`src/rtl/dcmem_pkg.sv`:
```
// rtl/dcmem_pkg.sv - shared constants for the dcmem arbiter slice
package dcmem_pkg;

  // Default dcmem geometry
  localparam int DEF_MEM_ADDR_WIDTH = 5;
  localparam int DEF_MEM_DATA_WIDTH = 16;

  // Arbiter FSM state encoding
  localparam logic [1:0] ST_IDLE  = 2'd0;
  localparam logic [1:0] ST_OWN_A = 2'd1;
  localparam logic [1:0] ST_OWN_B = 2'd2;

  // Requester identifiers (also the bit index in req/gnt vectors)
  localparam logic PORT_A = 1'b0;
  localparam logic PORT_B = 1'b1;

endpackage

```
`src/rtl/rr_pick2.sv`:
```
// rtl/rr_pick2.sv - two-way round-robin picker
module rr_pick2
  import dcmem_pkg::*;
(
  input  logic [1:0] req,
  input  logic       last,
  output logic [1:0] gnt
);

  // A sole requester always wins; on a tie the port that did not win last time goes
  always_comb begin
    gnt = 2'b00;
    if (req[0] && (!req[1] || last == PORT_B)) begin
      gnt = 2'b01;
    end else if (req[1]) begin
      gnt = 2'b10;
    end
  end

endmodule

```
`src/rtl/dcmem_arbiter.sv`:
```
// rtl/dcmem_arbiter.sv - two-port round-robin arbiter with bounded lock for dcmem
module dcmem_arbiter
  import dcmem_pkg::*;
#(
  parameter int MEM_ADDR_WIDTH = DEF_MEM_ADDR_WIDTH,
  parameter int MEM_DATA_WIDTH = DEF_MEM_DATA_WIDTH,
  parameter int MAX_LOCK       = 4
) (
  input  logic                      clk,
  input  logic                      rst,
  input  logic                      a_req,
  input  logic                      a_lock,
  input  logic                      a_we,
  input  logic [MEM_ADDR_WIDTH-1:0] a_addr,
  input  logic [MEM_DATA_WIDTH-1:0] a_wdata,
  output logic                      a_gnt,
  output logic                      a_rvalid,
  output logic [MEM_DATA_WIDTH-1:0] a_rdata,
  input  logic                      b_req,
  input  logic                      b_lock,
  input  logic                      b_we,
  input  logic [MEM_ADDR_WIDTH-1:0] b_addr,
  input  logic [MEM_DATA_WIDTH-1:0] b_wdata,
  output logic                      b_gnt,
  output logic                      b_rvalid,
  output logic [MEM_DATA_WIDTH-1:0] b_rdata,
  output logic                      mem_wen,
  output logic [MEM_ADDR_WIDTH-1:0] mem_addr,
  output logic [MEM_DATA_WIDTH-1:0] mem_wdata,
  input  logic [MEM_DATA_WIDTH-1:0] mem_rdata
);

  // Counter must hold MAX_LOCK+1 without wrapping so the release compare is exact
  localparam int CW = $clog2(MAX_LOCK + 2);
  localparam logic [CW-1:0] CNT_MAX = CW'(MAX_LOCK);
  localparam logic [CW-1:0] CNT_ONE = CW'(1);

  logic [1:0]    state;
  logic          last;
  logic [CW-1:0] cnt;
  logic [CW-1:0] cnt_plus;
  logic [CW-1:0] cnt_next;
  logic [1:0]    pick_gnt;

  rr_pick2 u_pick (
    .req  ({b_req, a_req}),
    .last (last),
    .gnt  (pick_gnt)
  );

  assign cnt_plus = cnt + CNT_ONE;
  assign cnt_next = (cnt_plus > CNT_MAX) ? CNT_MAX : cnt_plus;

  // Grant decode: picker in IDLE, owner-only while locked, nothing during reset
  always_comb begin
    a_gnt = 1'b0;
    b_gnt = 1'b0;
    if (!rst) begin
      case (state)
        ST_IDLE:  {b_gnt, a_gnt} = pick_gnt;
        ST_OWN_A: a_gnt = a_req;
        ST_OWN_B: b_gnt = b_req;
        default:  ;
      endcase
    end
  end

  // Memory port mux; A's address/data are parked on the bus when idle
  always_comb begin
    mem_wen   = 1'b0;
    mem_addr  = a_addr;
    mem_wdata = a_wdata;
    if (a_gnt) begin
      mem_wen = a_we;
    end else if (b_gnt) begin
      mem_wen   = b_we;
      mem_addr  = b_addr;
      mem_wdata = b_wdata;
    end
  end

  // Ownership FSM with bounded lock; forced release keeps last=owner so the other wins next
  always_ff @(posedge clk or posedge rst) begin
    if (rst) begin
      state <= ST_IDLE;
      last  <= PORT_B;
      cnt   <= '0;
    end else begin
      case (state)
        ST_IDLE: begin
          if (a_gnt) begin
            last <= PORT_A;
            if (a_lock) begin
              state <= ST_OWN_A;
              cnt   <= CNT_ONE;
            end
          end else if (b_gnt) begin
            last <= PORT_B;
            if (b_lock) begin
              state <= ST_OWN_B;
              cnt   <= CNT_ONE;
            end
          end
        end
        ST_OWN_A: begin
          if (!a_req) begin
            state <= ST_IDLE;
            cnt   <= '0;
          end else begin
            cnt <= cnt_next;
            if (!a_lock || (b_req && cnt_plus >= CNT_MAX)) state <= ST_IDLE;
          end
        end
        ST_OWN_B: begin
          if (!b_req) begin
            state <= ST_IDLE;
            cnt   <= '0;
          end else begin
            cnt <= cnt_next;
            if (!b_lock || (a_req && cnt_plus >= CNT_MAX)) state <= ST_IDLE;
          end
        end
        default: begin
          state <= ST_IDLE;
          cnt   <= '0;
        end
      endcase
    end
  end

  // Read return: capture dcmem data at the end of a granted read, valid for one cycle
  always_ff @(posedge clk or posedge rst) begin
    if (rst) begin
      a_rvalid <= 1'b0;
      a_rdata  <= '0;
      b_rvalid <= 1'b0;
      b_rdata  <= '0;
    end else begin
      a_rvalid <= a_gnt && !a_we;
      b_rvalid <= b_gnt && !b_we;
      if (a_gnt && !a_we) a_rdata <= mem_rdata;
      if (b_gnt && !b_we) b_rdata <= mem_rdata;
    end
  end

endmodule

```
`config.mk`:
```
export PLATFORM = ihp-sg13g2
export DESIGN_NAME = dcmem_arbiter
export DESIGN_NICKNAME = d
export VERILOG_FILES = /design/src/rtl/dcmem_pkg.sv /design/src/rtl/rr_pick2.sv /design/src/rtl/dcmem_arbiter.sv
export SDC_FILE = /design/constraint.sdc
export NUM_CORES = 1
export LEC_CHECK = 0
export BUFFER_PORTS_ARGS = -buffer_cell sg13g2_buf_2
export CORE_UTILIZATION = 41
export DETAILED_ROUTE_END_ITERATION = 7
export GPL_TIMING_DRIVEN = 0
export PLACE_DENSITY = 0.75
export RECOVER_POWER = 100
export SLEW_MARGIN = 30
export SYNTH_ARGS = -nofsm -noshare
export SYNTH_HDL_FRONTEND = slang
export SYNTH_SLANG_ARGS = --single-unit
```
`constraint.sdc`:
```
create_clock -name clk -period 1.1 [get_ports clk]
set_input_delay 0.055 -clock clk [delete_from_list [all_inputs] [get_ports clk]]
set_output_delay 0.055 -clock clk [all_outputs]
set_load 0.05 [all_outputs]
```
`ihp-sg13g2_excerpts/config.mk`:
```
# Some lines of ihp-sg13g2/config.mk
# The design's config.mk overrides what is set with ?=.
export DONT_USE_CELLS += \
sg13g2_lgcp_1 \
sg13g2_sighold \
sg13g2_slgcp_1 \
sg13g2_dfrbp_2
export IO_PLACER_V ?= Metal2
export IO_PLACER_H ?= Metal3
export CORE_MARGIN ?= 17.5
export PLACE_DENSITY ?= 0.65
export MIN_ROUTING_LAYER    ?= Metal2
export MAX_ROUTING_LAYER    ?= Metal5
```
`ihp-sg13g2_excerpts/tech.lef`:
```
# Some lines of ihp-sg13g2/lef/sg13g2_tech.lef
LAYER Metal2
  TYPE ROUTING ;
  DIRECTION VERTICAL ;
  PITCH 0.48 ;
  WIDTH 0.20 ;
END Metal2
LAYER Metal3
  TYPE ROUTING ;
  DIRECTION HORIZONTAL ;
  PITCH 0.42 ;
  WIDTH 0.20 ;
END Metal3
LAYER Metal4
  TYPE ROUTING ;
  DIRECTION VERTICAL ;
  PITCH 0.48 ;
  WIDTH 0.20 ;
END Metal4
LAYER Metal5
  TYPE ROUTING ;
  DIRECTION HORIZONTAL ;
  PITCH 0.42 ;
  WIDTH 0.20 ;
END Metal5
# Some lines of ihp-sg13g2/lef/sg13g2_stdcell.lef
SITE CoreSite
  CLASS CORE ;
  SIZE 0.48 BY 3.78 ;
END CoreSite
```
`ihp-sg13g2_excerpts/setRC.tcl`:
```
# Some lines of ihp-sg13g2/setRC.tcl
# kohm/um and pF/um, for estimates until the routed wires are extracted.
set_layer_rc -layer Metal2 -resistance 2.53519E-03 -capacitance 1.69121E-04
set_layer_rc -layer Metal3 -resistance 1.54329E-03 -capacitance 1.82832E-04
set_layer_rc -layer Metal4 -resistance 6.31424E-04 -capacitance 1.66454E-04
set_layer_rc -layer Metal5 -resistance 6.84051E-04 -capacitance 8.57431E-05
set_wire_rc -signal -resistance 2.07259E-03 -capacitance 1.73072E-04
set_wire_rc -clock -resistance 2.48603E-03 -capacitance 1.44812E-04
```
`ihp-sg13g2_excerpts/cells.lib`:
```
/* Parts of the Liberty data used for synthesis and timing (excerpt, values as in the source). It
   holds, for a selection of cell families, the type with the most instances after synthesis (run
   1). Some cells of the worst setup path after synthesis (run 1) are included. Delay tables are
   given for some arcs of that path, cut to the rows and columns near its slews and loads. The other
   tables are samples, cut to their first index points. Other cells, attributes and tables are
   omitted. */
/* ihp-sg13g2/lib/sg13g2_stdcell_typ_1p20V_25C.lib */
library (sg13g2_stdcell_typ_1p20V_25C) {
  delay_model : table_lookup;
  capacitive_load_unit (1,pf);
  leakage_power_unit : "1pW";
  time_unit : "1ns";
  voltage_unit : "1V";
  input_threshold_pct_fall : 50;
  input_threshold_pct_rise : 50;
  nom_temperature : 25;
  nom_voltage : 1.2;
  output_threshold_pct_fall : 50;
  output_threshold_pct_rise : 50;
  slew_lower_threshold_pct_fall : 20;
  slew_lower_threshold_pct_rise : 20;
  slew_upper_threshold_pct_fall : 80;
  slew_upper_threshold_pct_rise : 80;
  operating_conditions (sg13g2_stdcell_typ_1p20V_25C) {
    process : 1;
    temperature : 25;
    voltage : 1.2;
  }
  power_lut_template (POWER_7x7ds1) {
    variable_1 : input_transition_time;
    variable_2 : total_output_net_capacitance;
  }
  lu_table_template (TIMING_DELAY_7x7ds1) {
    variable_1 : input_net_transition;
    variable_2 : total_output_net_capacitance;
  }
  power_lut_template (passive_POWER_7x1ds1) {
    variable_1 : input_transition_time;
  }
  cell (sg13g2_buf_2) {
    area : 9.072;
    pin (X) {
      direction : "output";
      function : "A";
      timing () {
        related_pin : "A";
        timing_sense : positive_unate;
        timing_type : combinational;
        cell_fall (TIMING_DELAY_7x7ds1) {
          index_1 ("0.0186, 0.0966, 0.174");
          index_2 ("0.001, 0.0468, 0.078");
          values ( \
            "0.0610477, 0.122568, 0.157706", \
            "0.0973287, 0.160149, 0.195372", \
            "0.121182, 0.185907, 0.221283" \
          );
        }
      }
    }
    pin (A) {
      direction : "input";
      capacitance : 0.00261926;
      rise_capacitance : 0.002663;
      fall_capacitance : 0.00257552;
    }
  }
  cell (sg13g2_dfrbpq_1) {
    area : 48.9888;
    cell_leakage_power : 510.516;
    pin (Q) {
      direction : "output";
      function : "IQ";
    }
    pin (CLK) {
      direction : "input";
      capacitance : 0.00276968;
      rise_capacitance : 0.00296935;
      fall_capacitance : 0.00253673;
      internal_power () {
        rise_power (passive_POWER_7x1ds1) {
          index_1 ("0.0186, 0.0966, 0.174");
          values ( \
            "0.0110468, 0.0106605, 0.0106869" \
          );
        }
      }
    }
    pin (D) {
      direction : "input";
      capacitance : 0.00141962;
      rise_capacitance : 0.00140953;
      fall_capacitance : 0.00142972;
    }
    pin (RESET_B) {
      direction : "input";
      capacitance : 0.00508666;
      rise_capacitance : 0.00509659;
      fall_capacitance : 0.00507838;
    }
    ff (IQ,IQN) {
      clear : "RESET_B'";
      clocked_on : "CLK";
      next_state : "D";
    }
  }
  cell (sg13g2_inv_1) {
    area : 5.4432;
    cell_leakage_power : 63.0032;
    pin (Y) {
      direction : "output";
      function : "!(A)";
    }
    pin (A) {
      direction : "input";
      capacitance : 0.00286745;
      rise_capacitance : 0.0029192;
      fall_capacitance : 0.00281571;
    }
  }
  cell (sg13g2_inv_2) {
    area : 7.2576;
    pin (Y) {
      direction : "output";
      function : "!(A)";
      timing () {
        related_pin : "A";
        timing_sense : negative_unate;
        timing_type : combinational;
        cell_rise (TIMING_DELAY_7x7ds1) {
          index_1 ("0.0186, 0.0966");
          index_2 ("0.078, 0.1296, 0.216, 0.36");
          values ( \
            "0.127549, 0.198992, 0.318416, 0.517816", \
            "0.171697, 0.243441, 0.362913, 0.562381" \
          );
        }
      }
    }
    pin (A) {
      direction : "input";
      capacitance : 0.00567488;
      rise_capacitance : 0.0057764;
      fall_capacitance : 0.00557335;
    }
  }
  cell (sg13g2_mux2_1) {
    area : 18.144;
    cell_leakage_power : 246.339;
    pin (X) {
      direction : "output";
      function : "(!S*A0)+(S*A1)";
      internal_power () {
        related_pin : "S";
        rise_power (POWER_7x7ds1) {
          index_1 ("0.0186, 0.0966, 0.174");
          index_2 ("0.001, 0.0234, 0.039");
          values ( \
            "0.00907677, 0.00945737, 0.00948487", \
            "0.00898543, 0.00934673, 0.00940513", \
            "0.00895423, 0.00924473, 0.00930633" \
          );
        }
      }
    }
    pin (A0) {
      direction : "input";
      capacitance : 0.00278055;
      rise_capacitance : 0.00282301;
      fall_capacitance : 0.00273808;
    }
    pin (A1) {
      direction : "input";
      capacitance : 0.00288461;
      rise_capacitance : 0.0029269;
      fall_capacitance : 0.00284232;
    }
    pin (S) {
      direction : "input";
      capacitance : 0.00505031;
      rise_capacitance : 0.00509659;
      fall_capacitance : 0.00500403;
    }
  }
  cell (sg13g2_nand2_1) {
    area : 7.2576;
    cell_leakage_power : 81.2456;
    pin (Y) {
      direction : "output";
      function : "!(A*B)";
    }
    pin (A) {
      direction : "input";
      capacitance : 0.00288593;
      rise_capacitance : 0.00292764;
      fall_capacitance : 0.00284422;
    }
    pin (B) {
      direction : "input";
      capacitance : 0.00297812;
      rise_capacitance : 0.00309603;
      fall_capacitance : 0.0028602;
    }
  }
  cell (sg13g2_nand2_2) {
    area : 10.8864;
    pin (Y) {
      direction : "output";
      function : "!(A*B)";
      timing () {
        related_pin : "A";
        timing_sense : negative_unate;
        timing_type : combinational;
        cell_fall (TIMING_DELAY_7x7ds1) {
          index_1 ("0.3294, 0.6408, 1.263");
          index_2 ("0.001, 0.0468, 0.078");
          values ( \
            "0.0763355, 0.262417, 0.345925", \
            "0.099341, 0.346731, 0.452737", \
            "0.131764, 0.467953, 0.607116" \
          );
        }
      }
    }
    pin (A) {
      direction : "input";
      capacitance : 0.00559162;
      rise_capacitance : 0.00568422;
      fall_capacitance : 0.00549903;
    }
    pin (B) {
      direction : "input";
      capacitance : 0.00571313;
      rise_capacitance : 0.00595231;
      fall_capacitance : 0.00547395;
    }
  }
  cell (sg13g2_or2_2) {
    area : 10.8864;
    pin (X) {
      direction : "output";
      function : "(A+B)";
      timing () {
        related_pin : "B";
        timing_sense : positive_unate;
        timing_type : combinational;
        cell_fall (TIMING_DELAY_7x7ds1) {
          index_1 ("0.0966, 0.174");
          index_2 ("0.001, 0.0468");
          values ( \
            "0.148559, 0.22736", \
            "0.176515, 0.256731" \
          );
        }
      }
    }
    pin (A) {
      direction : "input";
      capacitance : 0.00245609;
      rise_capacitance : 0.00244437;
      fall_capacitance : 0.00246782;
    }
    pin (B) {
      direction : "input";
      capacitance : 0.00228363;
      rise_capacitance : 0.00233603;
      fall_capacitance : 0.00223122;
    }
  }
}
```
# --- Cells and area after synthesis (run 1), for the excerpt's cell types ---
synth_cell_usage:
  columns: ["lib_cell", "n", "total_area_um2"]
  rows:
  - ["mux2_1", 53, 961.6]
  - ["dfrbpq_1", 40, 1959.6]
  - ["inv_1", 6, 32.7]
  - ["nand2_1", 5, 36.3]
  - ["buf_2", 2, 18.1]
  - ["nand2_2", 1, 10.9]
  - ["or2_2", 1, 10.9]
  - ["inv_2", 1, 7.3]
  - ["types not in the excerpt (19)", 34, 402.7]
  - ["total", 143, 3440.0]

# --- Worst setup path after synthesis (run 1), arc by arc ---
# OpenSTA, ideal clock, no wires.
synth_launch:
  path_kind: "input-to-output"
  input_arrival_ns: 0.0550
synth_path_arcs:
  columns: ["lib_cell", "pins", "edges", "in_slew_ns", "load_cap_pF", "cell_delay_ns", "t_out_ns"]
  rows:
  - ["inv_2", "A -> Y", "fall -> rise", 0.0000, 0.2121, 0.3024, 0.3574]
  - ["nand2_2", "A -> Y", "rise -> fall", 0.4320, 0.0108, 0.1280, 0.4854]
  - ["or2_2", "B -> X", "fall -> fall", 0.1029, 0.0026, 0.1536, 0.6390]
  - ["buf_2", "A -> X", "fall -> fall", 0.0336, 0.0211, 0.0952, 0.7341]
  - ["buf_2", "A -> X", "fall -> fall", 0.0452, 0.0460, 0.1343, 0.8684]
  - ["o21ai_1", "A2 -> Y", "fall -> rise", 0.0810, 0.0500, 0.4282, 1.2966]
synth_path_end:
  arrival_ns: 1.2966
  t_required_ns: 1.0450
  setup_slack_ns: -0.2516

==> results of run 1 <==
-- cells by family after synthesis --
kind of cell,after synthesis,synth area share
buf+inv,13,0.0364
simple gates,24,0.0701
xor+xnor,1,0.00422
flops,40,0.570
compound gates,12,0.0401
mux,53,0.280
-- cell usage after synthesis (all sizes together) --
cell    count  share of area
a21o        4          0.015
a21oi       2         0.0053
a221oi      2         0.0084
a22oi       2         0.0063
and2        3         0.0079
and3        2         0.0074
buf         6          0.025
dfrbpq     40           0.57
inv         7          0.012
mux2       53           0.28
nand2       6          0.014
nand2b      3         0.0079
nand3       2         0.0053
nand3b      1         0.0037
nor2b       3          0.010
nor3        1         0.0047
o21ai       2         0.0053
or2         2         0.0058
or3         1         0.0037
xnor2       1         0.0042
-- metrics by stage --
stage          total power, uW  cells  TNS [ns]  hold WS, ns  worst slack [ns]
2_1_floorplan             3690    143   -0.0262        0.179           -0.0262
3_5_place_dp              4200    277     -8.30        0.253            -0.421
6_report                  5010    316     -2.88       0.0240            -0.148
5_1_grt                   5210    316     -6.38      0.00275            -0.231
3_3_place_gp              4180    266     -4.08        0.251            -0.213
4_1_cts                   5090    309     -2.43       0.0139            -0.149
-- how the worst max path moves through the flow --
stage,startpoint,to,slack [ns],cells after the start
after CTS,state[0],mem_wdata[7],-0.15,8
after detailed placement,rst,b_rdata[0],-0.42,8
after floorplan,state[0],mem_wen,-0.03,6
final,state[1],mem_wdata[15],-0.15,8
after global routing,state[0],mem_wdata[15],-0.23,8
after global placement,rst,b_rdata[2],-0.21,6
-- flip-flops by register name, summed over array words and instances (netlist names) --
name and cells:
a_rdata 16, state 2, b_rvalid 1, last 1, b_rdata 16, cnt 3, a_rvalid 1
-- area by class of cell --
cell class / count / area share
buffer: 6 / 0.0278
clock buffer: 16 / 0.0328
inverter: 7 / 0.00852
multi-input combinational: 90 / 0.245
sequential: 40 / 0.355
timing repair buffer: 157 / 0.331
-- what timing repair did --
item                                    in CTS  in global routing
gates cloned                                 0                  0
gates resized for setup                     68                 10
pin swaps                                    5                  6
endpoints found under the setup margin      48                 54
hold endpoints to repair                     0                  0
setup buffers                               16                  8
-- power groups by stage --
stage                     combinational (uW)  sequential, uW  clock, uW
after detailed placement                1590            2610          0
after global placement                  1560            2620          0
after floorplan                          525            3170          0
after global routing                    1810            2630        776
final                                   1720            2590        699
after CTS                               1770            2600        718
-- routing by layer --
| layer | up-vias | part of all wire | global-route usage |
|---|---|---|---|
| Metal1 | 880 | - | - |
| Metal2 | 747 | 0.45 | 0.170 |
| Metal3 | 31 | 0.53 | 0.139 |
| Metal4 | 0 | 0.015 | 0.00178 |
| Metal5 | - | 0 | 0 |
-- critical path, stage by stage, from the launching register on --
cell and delay [ns]:
dfrbpq_2 0.19, nor2b_2 0.06, and2_1 0.10, or2_2 0.09, buf_8 0.08, buf_2 0.09
buf_1 0.08, mux2_1 0.17, buf_8 0.10
==> impl_metrics.json, run 1 <==
{
  "filler_cell_count": 358,
  "design.die.area_um2": 16000,
  "required_ns": 1.04,
  "postLayoutCoreUtil": 0.699,
  "placementRows": 23,
  "first_pass_iters": 4,
  "netsw_uw": 1500,
  "dp.final_hpwl_mm": 6.76,
  "multi_input_area_um2": 1360,
  "grt_first_pass_wirelength_mm": 13.1,
  "timing_worst_slew_pin_value_ns": 0.244,
  "slew_viol_final": 0,
  "detail_route.drc_violations": 0,
  "netSwitchingFraction": 0.299,
  "critPathMaxFanout": 3,
  "die_w_um": 127,
  "status": "finished with violations",
  "grtUsageTotal": 0.0770,
  "end_kind": "output pin",
  "grt_antenna_before_repair": 0,
  "violations": "negative setup slack",
  "rsz0062_at_grt": "yes",
  "cellLeakagePower_uw": 0.206,
  "route.vias.total": 1658,
  "worst_r2r_startpoint": "state[0]",
  "most_common_cell_after_layout_fill_and_taps_aside": "buf_2",
  "worst_slew_margin_rel": 0.903,
  "initial_utilization": 0.434,
  "post_synth_instance_area_um2": 3440,
  "taps": 0,
  "synth_nets": 209,
  "first_global_vias": 1773,
  "powerDensity_nw_per_um2": 905,
  "power.sequential.fraction": 0.517,
  "synth-seq-area-share": 0.570,
  "metal4RoutedLength_um": 142,
  "clockBufferDepth": 2,
  "holdPathStages": 2,
  "mostFrequentLayoutCells": "buf_2 (72), buf_1 (64), mux2_1 (53)",
  "min_delay_worst_endpoint": "a_rdata[10]",
  "drv.max_cap_violation_count": 0,
  "cts_hold_buf": 0,
  "r2r_setup_slack_ns": -0.03,
  "clock_skew_ns": 0.00487,
  "cts-root-buf": "buf_4",
  "clkPwrFrac": 0.140,
  "vdd_drop_max_mv": 24.4,
  "worst_skew_pair.late_latency_ns": 0.23,
  "critPathArrivalTime_ns": 1.19,
  "cts_made_buffers": 9,
  "final.period_utilization": 1.13,
  "metal3_wirelength_mm": 4.92,
  "area.sequential_um2": 1970,
  "coreArea_um2": 7930,
  "internal_power_uw": 3510,
  "route.final.wire_length_mm": 9.24,
  "floorplan.io_pins": 124,
  "fanout_violations": 0,
  "synth_cell_type_count": 27,
  "final_period_minus_worst_setup_slack_ns": 1.25,
  "antenna_cells": 0,
  "final_nets": 377,
  "report.final.hold_viol_count": 0,
  "grt.overflow.total": 0,
  "cts_num_sinks": 40,
  "die_height_um": 127,
  "synthToLayoutAreaGrowth_pct": 61.0,
  "via_per_inst": 5.25,
  "holdCritPathClass": "in2reg",
  "synthesis_warning_total": 1,
  "cts_tree": "built",
  "fmaxAchievable_ghz": 0.801,
  "timing.reg2reg.worst_path_depth": 8,
  "place_congestion": 0.545,
  "metal2_length_mm": 4.18,
  "port-buffer-count": 123,
  "initialDrtViolationCount": 60,
  "clock_pin_slew_reported_for_the_worst_setup_and_hold_paths_after_clock_tree_synthesis_ns": 0.04,
  "routed_wire_length_per_instance_um": 29.3,
  "worstSetupPathType": "reg2out",
  "h-tree-depth": 3,
  "syn_area_per_cell_um2": 24.1,
  "grt_start_max_net_pins": 9,
  "min-delay-start": "mem_rdata[10]",
  "timing.critical_path.from_type": "flop",
  "postSynthCellCount": 143,
  "finalSetupViolations": 30,
  "placedInstanceArea_um2": 4690,
  "postSynthRegisterBits": 40,
  "detail-route-antenna-nets": 0,
  "comb_power_share": 0.343,
  "final_design_area_no_fill_um2": 5540,
  "post_route_cells_drive_above_1_share": 0.402,
  "final_critical_path_setup_slack_ns": -0.148,
  "r2r-end": "a_rdata[12]"
}
Note: power is estimated with default switching activity, not from simulation.
==> run 2, diff against run 1 <==
CAP_MARGIN = 5   (was unset)
CORE_UTILIZATION = 45   (was 41)
PLACE_DENSITY = 0.78   (was 0.75)
clock period = 1.3 ns   (was 1.1 ns; I/O delays follow)
==> run 2 against run 1 <==
The flow now finishes without violations. Sequential share of layout area increased by 3.3 points. Non-clock buffer count decreased by 14. Count of clock-buffer cells in the layout decreased by 7. Critical path type unchanged. Critical endpoint is now mem_wdata[7].
==> impl_metrics.json, run 2 (synthesized netlist as in run 1, its figures left out) <==
{
  "via_per_inst": 5.29,
  "taps": 0,
  "fanout_violations": 0,
  "routed_wire_length_per_instance_um": 29.7,
  "cp_top_family": "buffers and inverters",
  "first_pass_iters": 4,
  "grt_antenna_before_repair": 0,
  "fmaxAchievable_ghz": 0.784,
  "powerDensity_nw_per_um2": 799,
  "timing.critical_path.buf_inv": 4,
  "clockBufferDepth": 2,
  "grt_start_max_net_pins": 9,
  "die_height_um": 122,
  "grt.overflow.total": 0,
  "place_congestion": 0.647,
  "first_global_vias": 1810,
  "status": "complete, no violations",
  "grt_first_pass_wirelength_mm": 12.8,
  "die_w_um": 122,
  "timing.critical_path.cells": "nor2b_2 -> and2_1 -> or2_2 -> buf_8 -> buf_16 -> buf_16 -> mux2_1 -> buf_8",
  "dp.final_hpwl_mm": 7.00,
  "route.final.wire_length_mm": 8.76,
  "clock_pin_slew_reported_for_the_worst_setup_and_hold_paths_after_clock_tree_synthesis_ns": 0.04,
  "mostFrequentLayoutCells": "buf_2 (72), mux2_1 (53), buf_1 (50)",
  "report.final.hold_viol_count": 0,
  "critPathMaxFanout": 8,
  "detail-route-antenna-nets": 0,
  "timing.critical_path.from_type": "flop",
  "post-place-cells": 277,
  "detail_route.drc_violations": 0,
  "filler_cell_count": 322,
  "port-buffer-count": 123,
  "synthToLayoutAreaGrowth_pct": 47.5,
  "layout_top_registers": "a_rdata: 16 flops, b_rdata: 16 flops, cnt: 3 flops",
  "setup_total_negative_slack_ns": 0,
  "worst_skew_pair.late_latency_ns": 0.22,
  "vdd_drop_max_mv": 5.88,
  "cellLeakagePower_uw": 0.179,
  "required_ns": 1.24,
  "coreArea_um2": 7220,
  "placementRows": 22,
  "end_kind": "output pin",
  "critPathArrivalTime_ns": 1.21,
  "cts_made_buffers": 9,
  "initialDrtViolationCount": 57,
  "critical-path-slowest-cell": "dfrbpq_2",
  "design.die.area_um2": 15000,
  "initial_utilization": 0.476,
  "grtUsageTotal": 0.0786,
  "cts_num_sinks": 40,
  "cts-root-buf": "buf_4",
  "h-tree-depth": 3,
  "slew_viol_final": 0,
  "clock_skew_ns": 0.00275,
  "drv.max_cap_violation_count": 0,
  "timing_worst_slew_pin_value_ns": 0.242,
  "worst_slew_margin_rel": 0.903,
  "worstSetupPathType": "reg2out",
  "finish.cell_count_without_fillers": 295,
  "cts_tree": "built",
  "route.vias.total": 1561,
  "final_nets": 363,
  "final_period_minus_worst_setup_slack_ns": 1.27,
  "antenna_cells": 0,
  "rsz0062_at_grt": "yes",
  "floorplan.io_pins": 124,
  "most_common_cell_after_layout_fill_and_taps_aside": "buf_2",
  "holdCritPathClass": "in2reg",
  "post_route_cells_drive_above_1_share": 0.400,
  "critPathMaxStageDelay_ns": 0.21,
  "final.period_utilization": 0.981,
  "finalSetupViolations": 0
}
==> run 2: final timing paths <==
path	depth (start not counted)	slack [ns]	start	end
min	2	0.04	mem_rdata[7]	a_rdata[7]
max	8	0.03	state[1]	mem_wdata[7]
min reg2reg	2	0.32	last	last
max in group asynchronous	4	0.71	rst	a_rdata[2]
max reg2reg	8	0.08	state[1]	a_rdata[10]
min in group asynchronous	3	0.26	rst	last
==> run 2: cell type report <==
class | instances | area (um^2) | share of cell area
multi-input cells | 90 | 1360 | 0.267
clock buffers | 9 | 131 | 0.0258
inverters | 7 | 43.5 | 0.00858
flip-flops and latches | 40 | 1970 | 0.387
repair buffers | 144 | 1470 | 0.290
plain buffers | 5 | 107 | 0.0211
==> run 2: worst reg2reg max path, stage by stage (launching register included) <==
cell      delay (ns)
dfrbpq_2        0.21
nor2b_2         0.06
buf_2           0.11
and3_2          0.18
nand2b_1        0.08
buf_4           0.12
buf_4           0.09
buf_4           0.10
mux2_1          0.15
==> run 2: power by group <==
part	internal (uW)	switching, uW
Sequential	2090	108
Combinational	487	868
Clock	253	250
Total	2830	1230
==> run 2: timing repair <==
action	CTS	global route
pin swaps	2	3
setup buffers	6	4
setup endpoints to repair	35	27
resized for setup	29	16
hold buffers	0	0
==> run 2: routing by layer <==
metal,global-route usage,wire [um],part of all wire
Metal3,0.155,4910,0.56
Metal5,0,0,0
Metal4,0,42,0.0048
Metal2,0.159,3810,0.44
==> run 2: through the flow <==
stage | instance area, um^2 | utilization | hold slack, ns | setup WS, ns | power (uW)
2_1_floorplan | 3440 | - | 0.189 | 0.0677 | 3110
6_report | 5070 | 0.702 | 0.0424 | 0.0252 | 4050
3_5_place_dp | 4640 | 0.642 | 0.264 | -0.455 | 3550
4_1_cts | 4960 | 0.686 | 0.0339 | 0.00178 | 4100
5_1_grt | 5070 | 0.702 | 0.0180 | -0.0433 | 4200
3_3_place_gp | 4560 | 0.631 | 0.261 | 0.0182 | 3520
==> run 3, diff against run 2 <==
HOLD_SLACK_MARGIN = 0.08   (was unset)
==> run 3 against run 2 <==
Non-clock buffer count up 22. Via count is 12% higher. Clock power rose by 1%. Combinational power grew 4%. Routed wire length rose by 14%. Die area unchanged. Critical path depth stayed put. Clock skew up 0.0013 ns. Sequential power hardly changed. Worst setup slack improved by 0.0075 ns. Count of clock-buffer cells in the layout did not move. Flip-flop and latch count stayed put. Largest power group unchanged.
==> impl_metrics.json, run 3 (synthesized netlist as in run 1, its figures left out) <==
{
  "critPathMaxFanout": 8,
  "finalSetupViolations": 0,
  "fmaxAchievable_ghz": 0.789,
  "floorplan.io_pins": 124,
  "cts-root-buf": "buf_4",
  "post_route_cells_drive_above_1_share": 0.375,
  "report.final.hold_viol_count": 0,
  "layout_top_registers": "a_rdata: 16 flops, b_rdata: 16 flops, cnt: 3 flops",
  "final_nets": 385,
  "first_pass_iters": 4,
  "timing.critical_path.from_type": "flop",
  "placedInstanceArea_um2": 4640,
  "grt.overflow.total": 0,
  "synthToLayoutAreaGrowth_pct": 57.4,
  "port-buffer-count": 123,
  "grtUsageTotal": 0.0873,
  "finish.cell_count_without_fillers": 317,
  "powerDensity_nw_per_um2": 762,
  "cts_made_buffers": 9,
  "multi_input_area_um2": 1360,
  "initial_utilization": 0.476,
  "routed_wire_length_per_instance_um": 31.6,
  "worst_r2r_startpoint": "state[1]",
  "grt_antenna_before_repair": 0,
  "placementRows": 22,
  "coreArea_um2": 7220,
  "area.sequential_um2": 1970,
  "route.vias.total": 1744,
  "mostFrequentLayoutCells": "buf_2 (73), mux2_1 (53), buf_1 (51)",
  "design.die.area_um2": 15000,
  "via_per_inst": 5.50,
  "h-tree-depth": 3,
  "route.final.wire_length_mm": 10.0,
  "grt_first_pass_wirelength_mm": 14.2,
  "status": "complete, no violations",
  "first_global_vias": 1930,
  "rsz0062_at_grt": "yes",
  "timing_worst_slew_pin_value_ns": 0.252,
  "detail-route-antenna-nets": 0,
  "worst_skew_pair.late_latency_ns": 0.22,
  "setup_total_negative_slack_ns": 0,
  "grt_start_max_net_pins": 9,
  "taps": 0,
  "initialDrtViolationCount": 84,
  "cts_num_sinks": 40,
  "critPathLaunch": "state[1]",
  "vdd_drop_max_mv": 4.90,
  "critPathArrivalTime_ns": 1.20,
  "final_design_area_no_fill_um2": 5420,
  "cellLeakagePower_uw": 0.166,
  "dp.final_hpwl_mm": 7.00,
  "worst_slew_margin_rel": 0.900,
  "drv.max_cap_violation_count": 0,
  "clock_pin_slew_reported_for_the_worst_setup_and_hold_paths_after_clock_tree_synthesis_ns": 0.04,
  "report.power.total_uw": 4130,
  "slew_viol_final": 0,
  "antenna_cells": 0,
  "filler_cell_count": 295,
  "final_period_minus_worst_setup_slack_ns": 1.27,
  "clock_skew_ns": 0.00408,
  "worstSetupPathType": "reg2out",
  "post-place-cells": 277,
  "fanout_violations": 0,
  "detail_route.drc_violations": 0,
  "holdCritPathClass": "in2reg",
  "min-delay-start": "a_req",
  "postLayoutCoreUtil": 0.750,
  "cts_tree": "built",
  "place_congestion": 0.647,
  "required_ns": 1.24,
  "end_kind": "output pin",
  "die_height_um": 122,
  "final.period_utilization": 0.975,
  "die_w_um": 122,
  "clockBufferDepth": 2,
  "most_common_cell_after_layout_fill_and_taps_aside": "buf_2"
}
-- run 3: cell types whose count changed in the layout (fill, tap and decap cells not counted) --
cell / previous run / this run
dlygate4sd3_1: 0 / 20
buf_1: 50 / 51
buf_2: 72 / 73
-- run 3: final timing paths --
check                               end  slack, ns  cells after the start
setup / recovery           mem_wdata[8]       0.03                      8
hold / removal                 state[1]       0.09                      3
setup reg to reg               state[0]       0.06                      6
hold reg to reg                    last       0.32                      2
max in group asynchronous    a_rdata[2]       0.71                      4
min in group asynchronous          last       0.26                      3
-- run 3: cell type report --
type | instances | share of cell area
clock buffers | 9 | 0.0241
inverters | 7 | 0.00804
flip-flops and latches | 40 | 0.363
plain buffers | 5 | 0.0198
multi-input cells | 90 | 0.250
repair buffers | 166 | 0.335
-- run 3: timing repair --
action                                  CTS  global route
pin swaps                                 2             4
endpoints found under the setup margin   35            28
setup buffers                             6             6
endpoints found under the hold margin    35             0
resized for setup                        29            17
hold buffers                             20             0
cloned                                    0             0
-- run 3: worst max-delay path, cell delays in order, from the launching register on --
cell      delay (ns)
dfrbpq_2        0.21
nor2b_2         0.04
and2_1          0.08
or2_2           0.15
buf_8           0.09
buf_16          0.07
buf_16          0.07
mux2_1          0.16
buf_8           0.10
-- run 3: stage by stage --
step | hold slack (ns) | setup WS, ns
floorplan | 0.189 | 0.0677
global placement | 0.261 | 0.0182
detailed placement | 0.264 | -0.455
CTS | 0.0825 | 0.00178
global route | 0.0993 | -0.0377
finish | 0.0922 | 0.0327
-- run 3: metal layers --
layer	part of all wire	global-route usage	routed length, um	up-vias
Metal4	0.015	0	147	0
Metal2	0.47	0.196	4750	822
Metal3	0.51	0.158	5120	35
Metal1	-	-	-	887
Metal5	0	0	0	-
-- run 3: power breakdown --
group / switching, uW / total (uW) / internal, uW
combinational: 896 / 1420 / 522
clock: 256 / 510 / 253
sequential: 116 / 2200 / 2090
total: 1270 / 4130 / 2860
